**config.mk**
```make
export PLATFORM = ihp-sg13g2
export DESIGN_NAME = bit_counter_result_buffer_flat
export DESIGN_NICKNAME = d
export VERILOG_FILES = /design/src/rtl/bit_counter_pkg.sv /design/src/rtl/bit_counter_result_buffer_if.sv /design/src/rtl/bit_counter_result_buffer.sv /design/src/flat_wrapper.sv
export SDC_FILE = /design/constraint.sdc
export NUM_CORES = 1
export LEC_CHECK = 0
export ABC_CLOCK_PERIOD_IN_PS = 1050
export BUFFER_PORTS_ARGS = -buffer_cell sg13g2_buf_2
export CAP_MARGIN = 20
export CORE_UTILIZATION = 53
export DETAILED_ROUTE_END_ITERATION = 8
export GPL_TIMING_DRIVEN = 0
export PLACE_DENSITY = 0.77
export SETUP_SLACK_MARGIN = 0.2
export SKIP_LAST_GASP = 1
export SLEW_MARGIN = 10
export SYNTH_ARGS = -nofsm -noshare
export SYNTH_HDL_FRONTEND = slang
export SYNTH_SLANG_ARGS = --single-unit
export TNS_END_PERCENT = 30
```
**constraint.sdc**
```tcl
create_clock -name clk_i -period 1.05 [get_ports clk_i]
set_input_delay 0.21 -clock clk_i [delete_from_list [all_inputs] [get_ports clk_i]]
set_output_delay 0.21 -clock clk_i [all_outputs]
set_load 0.01 [all_outputs]
```
**src/rtl/bit_counter_pkg.sv**
```systemverilog
// bit_counter_pkg: shared sizing helpers for the bit-counter pipeline chain.
// Contents:
//   cnt_w(width) - number of bits needed to hold a popcount of a width-bit word.
package bit_counter_pkg;

    function automatic int cnt_w(input int width);
        return $clog2(width) + 1;
    endfunction

endpackage

```
**src/rtl/bit_counter_result_buffer_if.sv**
```systemverilog
// bit_counter_result_buffer_if: signals between the result buffer, the pipeline and the consumer.
// Parameters:
//   CW - count width
//   LW - occupancy width
// Signals:
//   count_i, count_val_i   - result pushed from the last pipeline stage
//   ready_o                - credit to the pipeline head
//   count_o, count_val_o   - head-of-FIFO result offered to the consumer
//   count_ready_i          - consumer accepts count_o
//   level_o                - current occupancy
//   overflow_o             - sticky dropped-push flag
// Modports: master is the pipeline/consumer side, slave is the buffer.
interface bit_counter_result_buffer_if #(
    parameter int CW = 5,
    parameter int LW = 4
);
    logic [CW-1:0] count_i;
    logic          count_val_i;
    logic          ready_o;
    logic [CW-1:0] count_o;
    logic          count_val_o;
    logic          count_ready_i;
    logic [LW-1:0] level_o;
    logic          overflow_o;

    modport master (
        output count_i, count_val_i, count_ready_i,
        input  ready_o, count_o, count_val_o, level_o, overflow_o
    );

    modport slave (
        input  count_i, count_val_i, count_ready_i,
        output ready_o, count_o, count_val_o, level_o, overflow_o
    );
endinterface

```
**src/rtl/bit_counter_result_buffer.sv**
```systemverilog
// bit_counter_result_buffer: FIFO for final popcount results with a credit-style ready to the pipeline head.
// Parameters:
//   WIDTH        - data width counted by the pipeline (count width is cnt_w(WIDTH))
//   DEPTH        - FIFO entries, must exceed PIPE_LATENCY
//   PIPE_LATENCY - cycles from pipeline-head acceptance to count_val_i
// Ports:
//   clk_i   - clock, rising edge
//   rst_n_i - asynchronous active-low reset
//   bus     - slave side of bit_counter_result_buffer_if
module bit_counter_result_buffer
    import bit_counter_pkg::*;
#(
    parameter int WIDTH        = 16,
    parameter int DEPTH        = 8,
    parameter int PIPE_LATENCY = 4
) (
    input logic                         clk_i,
    input logic                         rst_n_i,
    bit_counter_result_buffer_if.slave  bus
);
    localparam int CW = cnt_w(WIDTH);
    localparam int LW = $clog2(DEPTH + 1);
    localparam int PW = (DEPTH > 1) ? $clog2(DEPTH) : 1;
    localparam logic [LW-1:0] FULL_LVL  = LW'(DEPTH);
    localparam logic [LW-1:0] READY_MAX = LW'(DEPTH - 1 - PIPE_LATENCY);
    localparam logic [PW-1:0] LAST_PTR  = PW'(DEPTH - 1);

    if (DEPTH <= PIPE_LATENCY) begin : g_depth_check
        $error("DEPTH must be greater than PIPE_LATENCY");
    end

    logic [CW-1:0] mem [DEPTH];
    logic [PW-1:0] wr_ptr_q, wr_ptr_d;
    logic [PW-1:0] rd_ptr_q, rd_ptr_d;
    logic [LW-1:0] level_q, level_d;
    logic          overflow_q, overflow_d;
    logic          push, pop, full, wr_en;

    always_comb begin
        push       = bus.count_val_i;
        pop        = (level_q != '0) && bus.count_ready_i;
        full       = (level_q == FULL_LVL);
        // A push into a full FIFO is only accepted when a pop frees the slot in the same cycle.
        wr_en      = push && (!full || pop);
        wr_ptr_d   = wr_en ? ((wr_ptr_q == LAST_PTR) ? '0 : wr_ptr_q + 1'b1) : wr_ptr_q;
        rd_ptr_d   = pop ? ((rd_ptr_q == LAST_PTR) ? '0 : rd_ptr_q + 1'b1) : rd_ptr_q;
        level_d    = level_q + LW'(wr_en) - LW'(pop);
        overflow_d = overflow_q || (push && !wr_en);
    end

    always_ff @(posedge clk_i or negedge rst_n_i) begin
        if (!rst_n_i) begin
            wr_ptr_q   <= '0;
            rd_ptr_q   <= '0;
            level_q    <= '0;
            overflow_q <= 1'b0;
        end else begin
            wr_ptr_q   <= wr_ptr_d;
            rd_ptr_q   <= rd_ptr_d;
            level_q    <= level_d;
            overflow_q <= overflow_d;
        end
    end

    // Storage is intentionally not reset; validity is tracked by level_q alone.
    always_ff @(posedge clk_i) begin
        if (wr_en) mem[wr_ptr_q] <= bus.count_i;
    end

    // Credit threshold leaves room for every result that can still be in the pipeline.
    assign bus.ready_o     = (level_q <= READY_MAX);
    assign bus.count_val_o = (level_q != '0);
    // Masked when empty so uninitialised storage never reaches the consumer.
    assign bus.count_o     = (level_q != '0) ? mem[rd_ptr_q] : '0;
    assign bus.level_o     = level_q;
    assign bus.overflow_o  = overflow_q;
endmodule

```
**src/flat_wrapper.sv**
```systemverilog
// flat-port wrapper written by rule: the top's interface ports become plain ports
module bit_counter_result_buffer_flat import bit_counter_pkg::*;
#(
    parameter int WIDTH        = 16,
    parameter int DEPTH        = 8,
    parameter int PIPE_LATENCY = 4
)
  (clk_i, rst_n_i, bus_count_i, bus_count_val_i, bus_count_ready_i, bus_ready_o, bus_count_o, bus_count_val_o, bus_level_o, bus_overflow_o);
  bit_counter_result_buffer_if bus_i ();
  input logic clk_i;
  input logic rst_n_i;
  input wire logic [$bits(bus_i.count_i)-1:0] bus_count_i;
  input wire logic [$bits(bus_i.count_val_i)-1:0] bus_count_val_i;
  input wire logic [$bits(bus_i.count_ready_i)-1:0] bus_count_ready_i;
  output wire logic [$bits(bus_i.ready_o)-1:0] bus_ready_o;
  output wire logic [$bits(bus_i.count_o)-1:0] bus_count_o;
  output wire logic [$bits(bus_i.count_val_o)-1:0] bus_count_val_o;
  output wire logic [$bits(bus_i.level_o)-1:0] bus_level_o;
  output wire logic [$bits(bus_i.overflow_o)-1:0] bus_overflow_o;
  assign bus_i.count_i = bus_count_i;
  assign bus_i.count_val_i = bus_count_val_i;
  assign bus_i.count_ready_i = bus_count_ready_i;
  assign bus_ready_o = bus_i.ready_o;
  assign bus_count_o = bus_i.count_o;
  assign bus_count_val_o = bus_i.count_val_o;
  assign bus_level_o = bus_i.level_o;
  assign bus_overflow_o = bus_i.overflow_o;
  bit_counter_result_buffer #(.WIDTH(WIDTH), .DEPTH(DEPTH), .PIPE_LATENCY(PIPE_LATENCY)) u_core (.clk_i(clk_i), .rst_n_i(rst_n_i), .bus(bus_i));
endmodule
```
**ihp-sg13g2_excerpts/config.mk**
```make
# Excerpt of ihp-sg13g2/config.mk
# The design's config.mk overrides what is set with ?=.
export DONT_USE_CELLS += \
sg13g2_lgcp_1 \
sg13g2_sighold \
sg13g2_slgcp_1 \
sg13g2_dfrbp_2
export IO_PLACER_V ?= Metal2
export IO_PLACER_H ?= Metal3
export CORE_MARGIN ?= 17.5
export PLACE_DENSITY ?= 0.65
export MIN_ROUTING_LAYER    ?= Metal2
export MAX_ROUTING_LAYER    ?= Metal5
```
**ihp-sg13g2_excerpts/tech.lef**
```lef
# Excerpt of ihp-sg13g2/lef/sg13g2_tech.lef
LAYER Metal2
  TYPE ROUTING ;
  DIRECTION VERTICAL ;
  PITCH 0.48 ;
  WIDTH 0.20 ;
END Metal2
LAYER Metal3
  TYPE ROUTING ;
  DIRECTION HORIZONTAL ;
  PITCH 0.42 ;
  WIDTH 0.20 ;
END Metal3
LAYER Metal4
  TYPE ROUTING ;
  DIRECTION VERTICAL ;
  PITCH 0.48 ;
  WIDTH 0.20 ;
END Metal4
LAYER Metal5
  TYPE ROUTING ;
  DIRECTION HORIZONTAL ;
  PITCH 0.42 ;
  WIDTH 0.20 ;
END Metal5
# Excerpt of ihp-sg13g2/lef/sg13g2_stdcell.lef
SITE CoreSite
  CLASS CORE ;
  SIZE 0.48 BY 3.78 ;
END CoreSite
```
**ihp-sg13g2_excerpts/setRC.tcl**
```tcl
# Excerpt of ihp-sg13g2/setRC.tcl
# kohm/um and pF/um, for estimates until the routed wires are extracted.
set_layer_rc -layer Metal2 -resistance 2.53519E-03 -capacitance 1.69121E-04
set_layer_rc -layer Metal3 -resistance 1.54329E-03 -capacitance 1.82832E-04
set_layer_rc -layer Metal4 -resistance 6.31424E-04 -capacitance 1.66454E-04
set_layer_rc -layer Metal5 -resistance 6.84051E-04 -capacitance 8.57431E-05
set_wire_rc -signal -resistance 2.07259E-03 -capacitance 1.73072E-04
set_wire_rc -clock -resistance 2.48603E-03 -capacitance 1.44812E-04
```
**ihp-sg13g2_excerpts/cells.lib**
```liberty
/* Excerpt of the cell library that the flow read, with its values unchanged. Cells: for some kinds
   of gate, the type with the most total area after synthesis of the first run. Some cells of the
   worst setup path after synthesis of the first run are included. Delay tables are given for some
   arcs of that path, cut to the rows and columns near its slews and loads. Of an arc's conditions,
   only those that set its delay on the path are kept. The other tables are samples, cut to their
   first index points. Other cells, attributes and tables are omitted. */
/* ihp-sg13g2/lib/sg13g2_stdcell_typ_1p20V_25C.lib */
library (sg13g2_stdcell_typ_1p20V_25C) {
  delay_model : table_lookup;
  capacitive_load_unit (1,pf);
  leakage_power_unit : "1pW";
  time_unit : "1ns";
  voltage_unit : "1V";
  input_threshold_pct_fall : 50;
  input_threshold_pct_rise : 50;
  nom_temperature : 25;
  nom_voltage : 1.2;
  output_threshold_pct_fall : 50;
  output_threshold_pct_rise : 50;
  slew_lower_threshold_pct_fall : 20;
  slew_lower_threshold_pct_rise : 20;
  slew_upper_threshold_pct_fall : 80;
  slew_upper_threshold_pct_rise : 80;
  operating_conditions (sg13g2_stdcell_typ_1p20V_25C) {
    process : 1;
    temperature : 25;
    voltage : 1.2;
  }
  lu_table_template (TIMING_DELAY_7x7ds1) {
    variable_1 : input_net_transition;
    variable_2 : total_output_net_capacitance;
  }
  power_lut_template (passive_POWER_7x1ds1) {
    variable_1 : input_transition_time;
  }
  cell (sg13g2_buf_8) {
    area : 23.5872;
    pin (X) {
      direction : "output";
      function : "A";
      timing () {
        related_pin : "A";
        timing_sense : positive_unate;
        timing_type : combinational;
        cell_fall (TIMING_DELAY_7x7ds1) {
          index_1 ("0.0186, 0.0966, 0.174");
          index_2 ("0.001, 0.1872, 0.312");
          values ( \
            "0.0630408, 0.128584, 0.164302", \
            "0.100198, 0.166951, 0.202729", \
            "0.124937, 0.193854, 0.229647" \
          );
        }
      }
    }
    pin (A) {
      direction : "input";
      capacitance : 0.00856578;
    }
  }
  cell (sg13g2_dfrbpq_1) {
    area : 48.9888;
    cell_leakage_power : 510.516;
    pin (Q) {
      direction : "output";
      function : "IQ";
      timing () {
        related_pin : "CLK";
        timing_sense : non_unate;
        timing_type : rising_edge;
        cell_rise (TIMING_DELAY_7x7ds1) {
          index_1 ("0.0186, 0.0966, 0.174");
          index_2 ("0.0234, 0.039");
          values ( \
            "0.221556, 0.264872", \
            "0.259702, 0.303134", \
            "0.28525, 0.328671" \
          );
        }
      }
    }
    pin (CLK) {
      direction : "input";
      capacitance : 0.00276968;
      internal_power () {
        rise_power (passive_POWER_7x1ds1) {
          index_1 ("0.0186, 0.0966, 0.174");
          values ( \
            "0.0110468, 0.0106605, 0.0106869" \
          );
        }
      }
    }
    pin (D) {
      direction : "input";
      capacitance : 0.00141962;
    }
    pin (RESET_B) {
      direction : "input";
      capacitance : 0.00508666;
    }
    ff (IQ,IQN) {
      clear : "RESET_B'";
      clocked_on : "CLK";
      next_state : "D";
    }
  }
  cell (sg13g2_mux2_1) {
    area : 18.144;
    cell_leakage_power : 246.339;
    pin (X) {
      direction : "output";
      function : "(!S*A0)+(S*A1)";
      timing () {
        related_pin : "S";
        timing_sense : negative_unate;
        timing_type : combinational;
        when : "(A0 * !A1)";
        cell_fall (TIMING_DELAY_7x7ds1) {
          index_1 ("0.0966, 0.174, 0.3294");
          index_2 ("0.001, 0.0234");
          values ( \
            "0.171992, 0.237997", \
            "0.193266, 0.259153", \
            "0.223782, 0.289763" \
          );
        }
      }
    }
    pin (A0) {
      direction : "input";
      capacitance : 0.00278055;
    }
    pin (A1) {
      direction : "input";
      capacitance : 0.00288461;
    }
    pin (S) {
      direction : "input";
      capacitance : 0.00505031;
    }
  }
  cell (sg13g2_nand2b_1) {
    area : 9.072;
    cell_leakage_power : 128.618;
    pin (Y) {
      direction : "output";
      function : "!(!A_N*B)";
    }
    pin (A_N) {
      direction : "input";
      capacitance : 0.00224218;
    }
    pin (B) {
      direction : "input";
      capacitance : 0.00302537;
    }
  }
  cell (sg13g2_nand2b_2) {
    area : 14.5152;
    pin (Y) {
      direction : "output";
      function : "!(!A_N*B)";
      timing () {
        related_pin : "A_N";
        timing_sense : positive_unate;
        timing_type : combinational;
        cell_rise (TIMING_DELAY_7x7ds1) {
          index_1 ("0.0966, 0.174, 0.3294");
          index_2 ("0.001, 0.0468, 0.078");
          values ( \
            "0.107314, 0.176272, 0.219833", \
            "0.133942, 0.204032, 0.247426", \
            "0.172589, 0.24539, 0.288625" \
          );
        }
      }
    }
    pin (A_N) {
      direction : "input";
      capacitance : 0.00219968;
    }
    pin (B) {
      direction : "input";
      capacitance : 0.00561566;
    }
  }
  cell (sg13g2_nor4_2) {
    area : 21.7728;
    pin (Y) {
      direction : "output";
      function : "!(A+B+C+D)";
      timing () {
        related_pin : "C";
        timing_sense : negative_unate;
        timing_type : combinational;
        cell_rise (TIMING_DELAY_7x7ds1) {
          index_1 ("0.0186, 0.0966");
          index_2 ("0.001, 0.0468");
          values ( \
            "0.0914896, 0.366506", \
            "0.115165, 0.392629" \
          );
        }
      }
      timing () {
        related_pin : "D";
        timing_sense : negative_unate;
        timing_type : combinational;
        cell_fall (TIMING_DELAY_7x7ds1) {
          index_1 ("0.0186, 0.0966, 0.174");
          index_2 ("0.001, 0.0468");
          values ( \
            "0.023581, 0.0761434", \
            "0.047281, 0.122949", \
            "0.0596324, 0.158041" \
          );
        }
      }
    }
    pin (A) {
      direction : "input";
      capacitance : 0.00575888;
    }
    pin (B) {
      direction : "input";
      capacitance : 0.00571716;
    }
    pin (C) {
      direction : "input";
      capacitance : 0.00567206;
    }
    pin (D) {
      direction : "input";
      capacitance : 0.00553397;
    }
  }
}
```
# Cells and area after synthesis of the first run, for the excerpt's cell types
[synth_cell_usage]
columns = ["cell", "count", "total_area_um2"]
rows = [
  ["dfrbpq_1", 51, 2498.4],
  ["mux2_1", 40, 725.8],
  ["nand2b_1", 24, 217.7],
  ["nor4_2", 7, 152.4],
  ["buf_8", 2, 47.2],
  ["nand2b_2", 2, 29.0],
  ["types not in the excerpt (22)", 85, 934.4],
  ["total", 211, 4604.9],
]

# Cell delays on the worst setup path before layout of the first run
# OpenSTA, ideal clock, no wires.
[synth_path_start]
kind = "register to register"
launch_clk_at_ns = 0.0000
[synth_arcs]
columns = ["cell", "pins", "edges", "input_slew_ns", "load_pF", "arc_delay_ns"]
rows = [
  ["dfrbpq_1", "CLK to Q", "rise to rise", 0.0000, 0.0352, 0.2452],
  ["nand2b_2", "A_N to Y", "rise to rise", 0.1504, 0.0087, 0.1376],
  ["nor4_2", "D to Y", "rise to fall", 0.0441, 0.0166, 0.0519],
  ["buf_8", "A to X", "fall to fall", 0.0733, 0.0454, 0.1049],
  ["nor4_2", "C to Y", "fall to rise", 0.0340, 0.0255, 0.2434],
  ["mux2_1", "S to X", "rise to fall", 0.2727, 0.0014, 0.2139],
]
[synth_path_end]
arrival_time_ns = 0.9970
t_required_ns = 0.9284
slack_ns = -0.0686

==> metrics, run 1 <==
clock root cell=buf_4; Post-Syn Instances=211; CTS Buf Count=9; Worst setup SP type=register; GRT Util Overall=0.07297; post-synth top area cell=dfrbpq_1; worst r2r src=u_core.bus.level_o[0]; remaining antenna violation count=0; hold crit path type=in2async; CTS Hold Bufs=0; DR WL/cell=26.56 µm; hold_ws=0.1758 ns; total power=8.573 mW; Ant. Diodes=0; first-pass iteration count of the detailed router=4; crit-path max cell delay=0.23 ns; clk sink count=51; pwr dens=1464 nW/µm²; Die H=128.2 µm; Critical path origin=u_core.rd_ptr_q[0]; Total Nets Final=320; # fillers=374; Seq/Total Area, Yosys=0.5426; dpl cells=279; CP Max Fanout=8; io pins=21; Max Used Layer=Metal4; Max Root-Sink Buffers=2; crit path to=bus_count_o[3]; Slew @ Worst Pin=a little over 0.3 ns; crit share post-route=1.307; status=finished with violations; share of Yosys cell area claimed by the top area cell type=0.5426; Final WS setup=-0.3219 ns; worst r2r dst=u_core.mem[7][3]; Starting Density=0.5479; Worst EP required=0.84 ns; CP max-delay cell=mux4_1; Synth area leaders=dfrbpq_1 (54%), mux2_1 (16%), nand2b_1 (4.7%); number of cell rows=24; Lkg Pwr=204.8 nW; CORE AREA=8404 µm²; Final Setup Violations=52; peak supply drop=roughly 0.021 V; DR iter-0 viols=84; R2R Setup Slk=-0.23 ns; via/cell ratio=slightly below 6; IO buf count=20; fin area=~6000 µm²; initial antenna violation count=0; crit-path cells=buf_8 -> buf_8 -> buf_16 -> o21ai_1 -> mux4_1 -> nor2_2 -> buf_2; routed vias=~1800; count leader, synth=dfrbpq_1; die area=16440 µm²; Post-Place Cell Area=5137 µm²; ys flop type=dfrbpq_1; crit path kind=reg2out; CP most frequent cell=buf_8; Clock Latency Late Sink=0.23 ns; Yosys reg bits=51; endpoint class of the critical path=output port; Post-DP HPWL=5.564 mm; Residual DRC=0; global-route wire length before repair=12.95 mm; critical path arrival=1.16 ns; Post-synth top cells=dfrbpq_1 (51), mux2_1 (40), nand2b_1 (24); CTS tree=built; Worst Skew=0.006164 ns; Tmin final=between 1 and 1.5 ns; Post-Synthesis Mean Instance Area=approximately 22 µm²; final hold vios=0; P&R area growth vs syn=27.19%; fraction of layout cells with a size suffix above 1=0.2420; Tap Cells=0; RSZ-0062 raised after global routing=true; Non-Filler Instances=314; Yosys warning total=1; Yosys cell types=28; normalized max-slew margin=0.8778; Total Wirelength=8.341 mm; Final Max Slew Viols=0; Metal4 Wirelength=170 µm; largest net degree at the start of global routing=9; FMAX=0.7289 GHz; GPL Wtd Cong=0.4523; DRT Metal2 WL=4.769 mm; max-fanout violation count=0; Overflow after GRT=0; Clock transition at path regs=around 0.050 ns; Routed Metal3 length=3.401 mm; Max-Cap Viols=0; vias in the first global route=1911; violated checks=setup timing; # H-tree levels=3; FF-to-FF path depth=8; Chip Width=128.2 µm; Mapped Area=4605 µm²
sequential cells by signal, indices dropped and copies added (netlist names):
name / count
u_core.mem: 40
u_core.bus.overflow_o: 1
u_core.wr_ptr_q: 3
u_core.bus.level_o: 4
u_core.rd_ptr_q: 3
kinds of logic after synthesis:
logic type | count (synthesis) | synth area share
muxes | 45 | 0.1990
buffers and inverters | 18 | 0.03467
AOI/OAI and AO/OA | 28 | 0.05634
other | 1 | 0.001576
xor gates and xnor gates | 6 | 0.01891
DFF | 51 | 0.5426
and+or+nand+nor | 62 | 0.1470
cells in the final DEF (no fill, tap or decap), types with 5 or more instances in the layout:
cell type   n
buf_1      14
buf_2      26
buf_4      12
buf_8      15
dfrbpq_1   50
inv_1      10
mux2_1     40
mux4_1      5
nand2b_1   24
nor2_1      5
nor2_2      5
nor4_2      7
o21ai_1    23
tiehi      40
xnor2_1     6
worst min-delay path by stage:
stage	slack (ns)	cells past startpoint	startpoint	to
2_1_floorplan	0.29	1	u_core.wr_ptr_q[0]	u_core.wr_ptr_q[0]
3_3_place_gp	0.27	1	u_core.bus.overflow_o	u_core.bus.overflow_o
3_5_place_dp	0.28	1	u_core.bus.overflow_o	u_core.bus.overflow_o
4_1_cts	0.17	1	rst_n_i	u_core.bus.level_o[3]
5_1_grt	0.15	1	rst_n_i	u_core.bus.level_o[3]
6_report	0.18	1	rst_n_i	u_core.rd_ptr_q[1]
worst max-delay path: cells and delay by family, from the launching register on:
| kind | cells | cell delay, ns |
|---|---|---|
| flops | 1 | 0.19 |
| buf+inv | 4 | 0.32 |
| compound gates | 1 | 0.14 |
| simple gates | 1 | 0.04 |
| mux | 1 | 0.23 |
layer usage:
layer	track usage	vias up
Metal2	0.1989	832
Metal5	0	-
Metal3	0.1045	34
Metal4	0	0
Metal1	-	947
repair_timing:
| item | CTS | global route |
|---|---|---|
| setup buffers | 16 | 5 |
| resized for setup | 38 | 6 |
| pin swaps | 11 | 6 |
| setup endpoints to repair | 58 | 59 |
cell type report:
class | count | area (µm²) | share of cell area
Clock inverter | 5 | 27.22 | 0.004647
Buffer | 12 | 234.1 | 0.03996
Multi-Input combinational cell | 141 | 1958 | 0.3343
Clock buffer | 9 | 130.6 | 0.02230
Timing Repair Buffer | 50 | 682.2 | 0.1165
Tie cell | 40 | 290.3 | 0.04957
Sequential cell | 51 | 2500 | 0.4269
Inverter | 6 | 34.47 | 0.005886
report_power, final:
part | internal [mW] | switching (mW)
sequential | 3.95 | 0.344
combinational | 2.05 | 1.46
clock | 0.331 | 0.435
metrics by stage:
stage / util / setup WS, ns / setup TNS (ns)
2_1_floorplan: - / 0.01845 / 0
3_3_place_gp: 0.6034 / -0.2471 / -6.061
3_5_place_dp: 0.6112 / -0.5280 / -18.62
4_1_cts: 0.6852 / -0.3145 / -6.734
5_1_grt: 0.6969 / -0.3983 / -11.86
6_report: 0.6969 / -0.3219 / -8.631
Power figures use the tool's default switching activity.
==> inputs of run 2 (changes only) <==
- ABC_AREA: not set -> 1
==> run 2 against run 1 <==
The run still ends with setup timing unresolved. Core utilization grew 2.0 points. Wire length shrank 4.9%. Synthesized area shrank 3.9%. Largest power group unchanged.
==> metrics, run 2 <==
status=finished with violations; violated checks=setup timing; Post-Synthesis Mean Instance Area=~16 µm²; number of cell rows=23; Yosys warning total=1; GRT Util Overall=0.07134; Clock power frac=0.095; die area=15970 µm²; Critical path origin=u_core.rd_ptr_q[0]; normalized max-slew margin=0.8980; largest net degree at the start of global routing=9; crit-path max cell delay=roughly 0.22 ns; CP max-delay cell=dfrbpq_2; pre-CTS setup slack=-0.2626 ns; DR WL/cell=20.44 µm; Synth area leaders=dfrbpq_1 (56%), nand2_1 (9.5%), o21ai_1 (8.8%); Worst Skew=0.006809 ns; count leader, synth=nand2_1; Clock transition at path regs=0.05 ns; Mapped Area=4425 µm²; clock root cell=buf_4; CP most frequent cell=nand3_1; routed vias=2097; DR iter-0 viols=107; P&R area growth vs syn=27.80%; Yosys cell types=23; Seq/Total Area, Yosys=0.5646; Post-Syn Instances=272; switching share of power=0.2807; hold crit path type=in2async; via/cell ratio=5.405; crit-path cells=inv_4 -> buf_8 -> buf_16 -> nand2b_1 -> nand3_1 -> nand3_1 -> and3_1 -> buf_2; CP Max Fanout=8; CORE AREA=7887 µm²; CTS tree=built; largest reg by FF count=u_core.mem; FMAX=around 0.76 GHz; ys flop type=dfrbpq_1; leading cell types in the layout, fill and taps excluded=nand2_1 (55), dfrbpq_1 (46), o21ai_1 (43); crit path kind=reg2out; CTS Hold Bufs=0; share of Yosys cell area claimed by the top area cell type=0.5646; first-pass iteration count of the detailed router=5; leading cell type in the layout, fill and taps excluded=nand2_1; Ant. Diodes=0; Yosys reg bits=51; peak supply drop=0.01593 V; Residual DRC=0; Chip Width=126.4 µm; Final WS setup=-0.2619 ns; remaining antenna violation count=0; # fillers=roughly 340; Max-Cap Viols=0; worst r2r dst=u_core.mem[4][4]; Lkg Pwr=180.1 nW; R2R Setup Slk=-0.03 ns; Reg power frac=0.533; IO buf count=20; CTS Buf Count=9; worst path bufs/invs=4; crit-path leading delay family=simple AND/OR/NAND/NOR gates; Final Setup Violations=17; Final Max Slew Viols=0; Max Root-Sink Buffers=2; # H-tree levels=3; Starting Density=0.5611; GPL Wtd Cong=0.4541; Worst EP required=roughly 0.84 ns; RSZ-0062 raised after global routing=true; vias in the first global route=2033; Largest register FFs=40; final hold vios=0; Total Nets Final=394; crit share post-route=1.249; Tap Cells=0; global-route wire length before repair=12.49 mm; P_int=about 5.7 mW; initial antenna violation count=0; DRT Metal2 WL=4.512 mm; Overflow after GRT=0; Metal4 Wirelength=around 230 µm; combinational power share=0.372; post-synth top area cell=dfrbpq_1; Total Wirelength=7.931 mm; FF-to-FF path depth=10; Routed Metal3 length=3.179 mm; pwr dens=1399 nW/µm²; worst r2r src=u_core.bus.level_o[2]; sw power=2.221 mW; total power=7.913 mW; Worst setup SP type=register; Post-synth top cells=nand2_1 (58), dfrbpq_1 (51), o21ai_1 (43); Clock Latency Late Sink=roughly 0.23 ns; clk sink count=51; Post-DP HPWL=5.714 mm; endpoint class of the critical path=output port; Die H=around 130 µm; max-fanout violation count=0; critical path arrival=1.10 ns; io pins=21; fraction of layout cells with a size suffix above 1=0.2062; Tmin final=roughly 1.3 ns; Slew @ Worst Pin=0.2557 ns
run 2: cell type report:
cell class	instances	area, µm²	area share
Inverter	20	130.6	0.02310
Timing Repair Buffer	63	716.7	0.1267
Buffer	5	78.02	0.01380
Sequential cell	51	2508	0.4434
Tie cell	40	290.3	0.05133
Multi-Input combinational cell	195	1774	0.3138
Clock inverter	5	27.22	0.004812
Clock buffer	9	130.6	0.02310
run 2: worst max-delay path by stage:
stage	to	cells after the start	slack [ns]
finish	bus_count_o[0]	8	-0.26
CTS	bus_count_o[0]	7	-0.25
floorplan	u_core.mem[3][0]	8	0.06
global placement	u_core.mem[0][1]	9	-0.16
detailed placement	u_core.mem[0][1]	10	-0.26
global route	bus_count_o[0]	8	-0.32
run 2: repair_timing:
action                     in CTS  in global routing
pin swaps                      10                  4
setup buffers                  17                 11
resized for setup              35                 22
setup endpoints to repair      55                 60
run 2: cells by family after synthesis:
kind of cell              after synthesis  synth area share
other                                   1          0.001640
AOI/OAI and AO/OA                      55            0.1156
buffers and inverters                  25           0.03608
xor gates and xnor gates                8           0.02624
DFF                                    51            0.5646
and+or+nand+nor                       132            0.2559
run 2: power by group through the flow:
stage / Combinational (mW) / Sequential, mW / Clock, mW
3_3_place_gp: 2.19 / 4.23 / 0
2_1_floorplan: 1.61 / 4.17 / 0
5_1_grt: 3.25 / 4.29 / 0.841
6_report: 2.95 / 4.22 / 0.750
4_1_cts: 2.77 / 4.21 / 0.776
3_5_place_dp: 2.32 / 4.26 / 0
run 2: worst register-to-register path, stage delays in order, from the launching register on:
cell and delay, ns:
dfrbpq_2 0.23, inv_4 0.03, nand3_1 0.04, nor2b_2 0.04, nor2_2 0.09, inv_4 0.05
nor2b_2 0.09, buf_2 0.10, nand2_2 0.08, buf_1 0.10, o21ai_1 0.09
run 2: through the flow:
stage | cell area, µm² | util | setup TNS [ns] | cells | hold slack (ns)
detailed placement | 5008 | 0.6349 | -7.992 | 346 | 0.2764
finish | 5655 | 0.7170 | -1.296 | 388 | 0.1712
CTS | 5469 | 0.6934 | -1.923 | 377 | 0.1540
global route | 5655 | 0.7170 | -4.478 | 388 | 0.1475
floorplan | 4717 | - | 0 | 311 | 0.2657
global placement | 4899 | 0.6211 | -5.863 | 331 | 0.2732
run 2: routing by layer:
layer | part of all wire | up-vias | global-route usage
Metal1 | - | 1128 | -
Metal2 | 0.57 | 912 | 0.1886
Metal3 | 0.40 | 55 | 0.1068
Metal4 | 0.029 | 2 | 0
Metal5 | 0.0010 | - | 0
==> inputs of run 3 (changes only) <==
==> constraint.sdc (replaced) <==
create_clock -name clk_i -period 1.05 [get_ports clk_i]
set_input_delay 0.0525 -clock clk_i [delete_from_list [all_inputs] [get_ports clk_i]]
set_output_delay 0.0525 -clock clk_i [all_outputs]
set_load 0.01 [all_outputs]
==> run 3 against run 2 <==
The run still ends with setup timing unresolved. Worst hold slack got worse by 0.14 ns. Via count rose by 3.8%. Count of clock-buffer cells in the layout did not move. Global-route usage rose by 0.40 points. Register-to-register slack got worse by 0.05 ns. Flip-flop and latch count did not move. Sequential power barely moved. Critical path type unchanged. Wire length rose by 7.1%.
==> metrics, run 3 (synthesized netlist as in run 2, its figures left out) <==
Non-Filler Instances=396; fraction of layout cells with a size suffix above 1=0.2096; CTS tree=built; clock root cell=buf_4; Worst setup SP type=register; io pins=21; status=finished with violations; max-fanout violation count=0; Tap Cells=0; switching share of power=0.2854; Chip Width=126.4 µm; worst r2r src=u_core.bus.level_o[2]; Post-Place Cell Area=5008 µm²; hold crit path type=in2reg; routed vias=2176; combinational power share=0.380; dpl cells=~350; FF-to-FF path depth=10; Final Max Slew Viols=0; Lkg Pwr=170.5 nW; largest net degree at the start of global routing=9; leading cell types in the layout, fill and taps excluded=nand2_1 (55), dfrbpq_1 (45), o21ai_1 (43); Clock transition at path regs=around 0.05 ns; Reg power frac=0.525; Worst EP required=1.00 ns; CORE AREA=7887 µm²; initial antenna violation count=0; RSZ-0062 raised after global routing=true; Total Wirelength=8.498 mm; GRT Util Overall=0.07533; peak supply drop=0.009656 V; Die H=126.4 µm; global-route wire length before repair=13.42 mm; pwr dens=between 1000 and 1500 nW/µm²; Starting Density=0.5611; Tmin final=1.162 ns; vias in the first global route=2157; CTS Buf Count=9; fin util=0.7265; endpoint class of the critical path=output port; TNS Setup=-2.231 ns; Clock power frac=0.095; # fillers=377; IO buf count=20; P_int=between 5 and 6 mW; P&R area growth vs syn=29.48%; Residual DRC=0; DR iter-0 viols=a little under 100; DR WL/cell=21.46 µm; number of cell rows=23; crit path to=bus_count_o[4]; Final WS setup=-0.1117 ns; worst r2r dst=u_core.mem[2][0]; GPL Wtd Cong=between 0.4 and 0.5; crit path kind=reg2out; Max-Cap Viols=0; normalized max-slew margin=0.9060; violated checks=setup timing; leading cell type in the layout, fill and taps excluded=nand2_1; Post-DP HPWL=5.721 mm; sw power=2.291 mW; critical path arrival=1.11 ns; Ant. Diodes=0; Max Root-Sink Buffers=2; Final Setup Violations=40; Largest register FFs=40; final hold vios=0; Slew @ Worst Pin=approximately 0.24 ns; via/cell ratio=5.495; R2R Setup Slk=-0.08 ns; Critical path origin=u_core.rd_ptr_q[0]; FMAX=0.8608 GHz; crit share post-route=1.106; Overflow after GRT=0; fin area=5730 µm²; CP Max Fanout=5; Worst Skew=0.003763 ns; remaining antenna violation count=0; hold_ws=0.02969 ns; first-pass iteration count of the detailed router=4; die area=15970 µm²; Total Nets Final=402; clk sink count=51; # H-tree levels=3; largest reg by FF count=u_core.mem; Clock Latency Late Sink=0.23 ns; total power=~8 mW; pre-CTS setup slack=-0.2117 ns
-- run 3: layout make-up --
cell class,instances,area (µm²),area share
tie,40,290.3,0.05066
multi-input combinational,195,1778,0.3103
timing repair buffer,71,798.3,0.1393
buffer,5,72.58,0.01267
clock buffer,9,130.6,0.02280
clock inverter,5,27.22,0.004750
inverter,20,123.4,0.02153
sequential,51,2509,0.4379
-- run 3: how the worst min path moves through the flow --
stage,start,endpoint,slack (ns),cells past startpoint
2_1_floorplan,rst_n_i,u_core.bus.level_o[3],0.15,0
3_3_place_gp,bus_count_val_i,u_core.bus.overflow_o,0.25,2
3_5_place_dp,rst_n_i,u_core.bus.level_o[2],0.25,1
4_1_cts,rst_n_i,u_core.bus.level_o[3],0.002,1
5_1_grt,bus_count_val_i,u_core.bus.overflow_o,0.005,2
6_report,bus_count_val_i,u_core.bus.overflow_o,0.03,2
-- run 3: routing by layer --
layer / GRT usage / vias up / wire length (µm)
Metal1: - / 1146 / -
Metal4: 0 / 0 / 217
Metal2: 0.2008 / 966 / 4865
Metal3: 0.1115 / 64 / 3416
Metal5: 0 / - / 0
-- run 3: power by group through the flow --
stage,registers [mW],clock network (mW),logic (mW)
5_1_grt,4.29,0.853,3.36
3_3_place_gp,4.23,0,2.18
6_report,4.21,0.759,3.05
3_5_place_dp,4.25,0,2.33
4_1_cts,4.19,0.774,2.81
2_1_floorplan,4.17,0,1.61
-- run 3: critical path: stages (launching register included) --
cell,delay (ns)
dfrbpq_2,0.22
inv_2,0.05
buf_1,0.08
buf_1,0.07
nand2b_1,0.05
nand3_1,0.11
nand3_1,0.07
and3_1,0.13
buf_2,0.09
-- run 3: timing repair --
| action | CTS | global route |
|---|---|---|
| setup buffers | 23 | 12 |
| hold buffers | 0 | 1 |
| pin swaps | 10 | 13 |
| endpoints found under the hold margin | 0 | 3 |
| resized for setup | 37 | 21 |
| setup endpoints to repair | 54 | 57 |
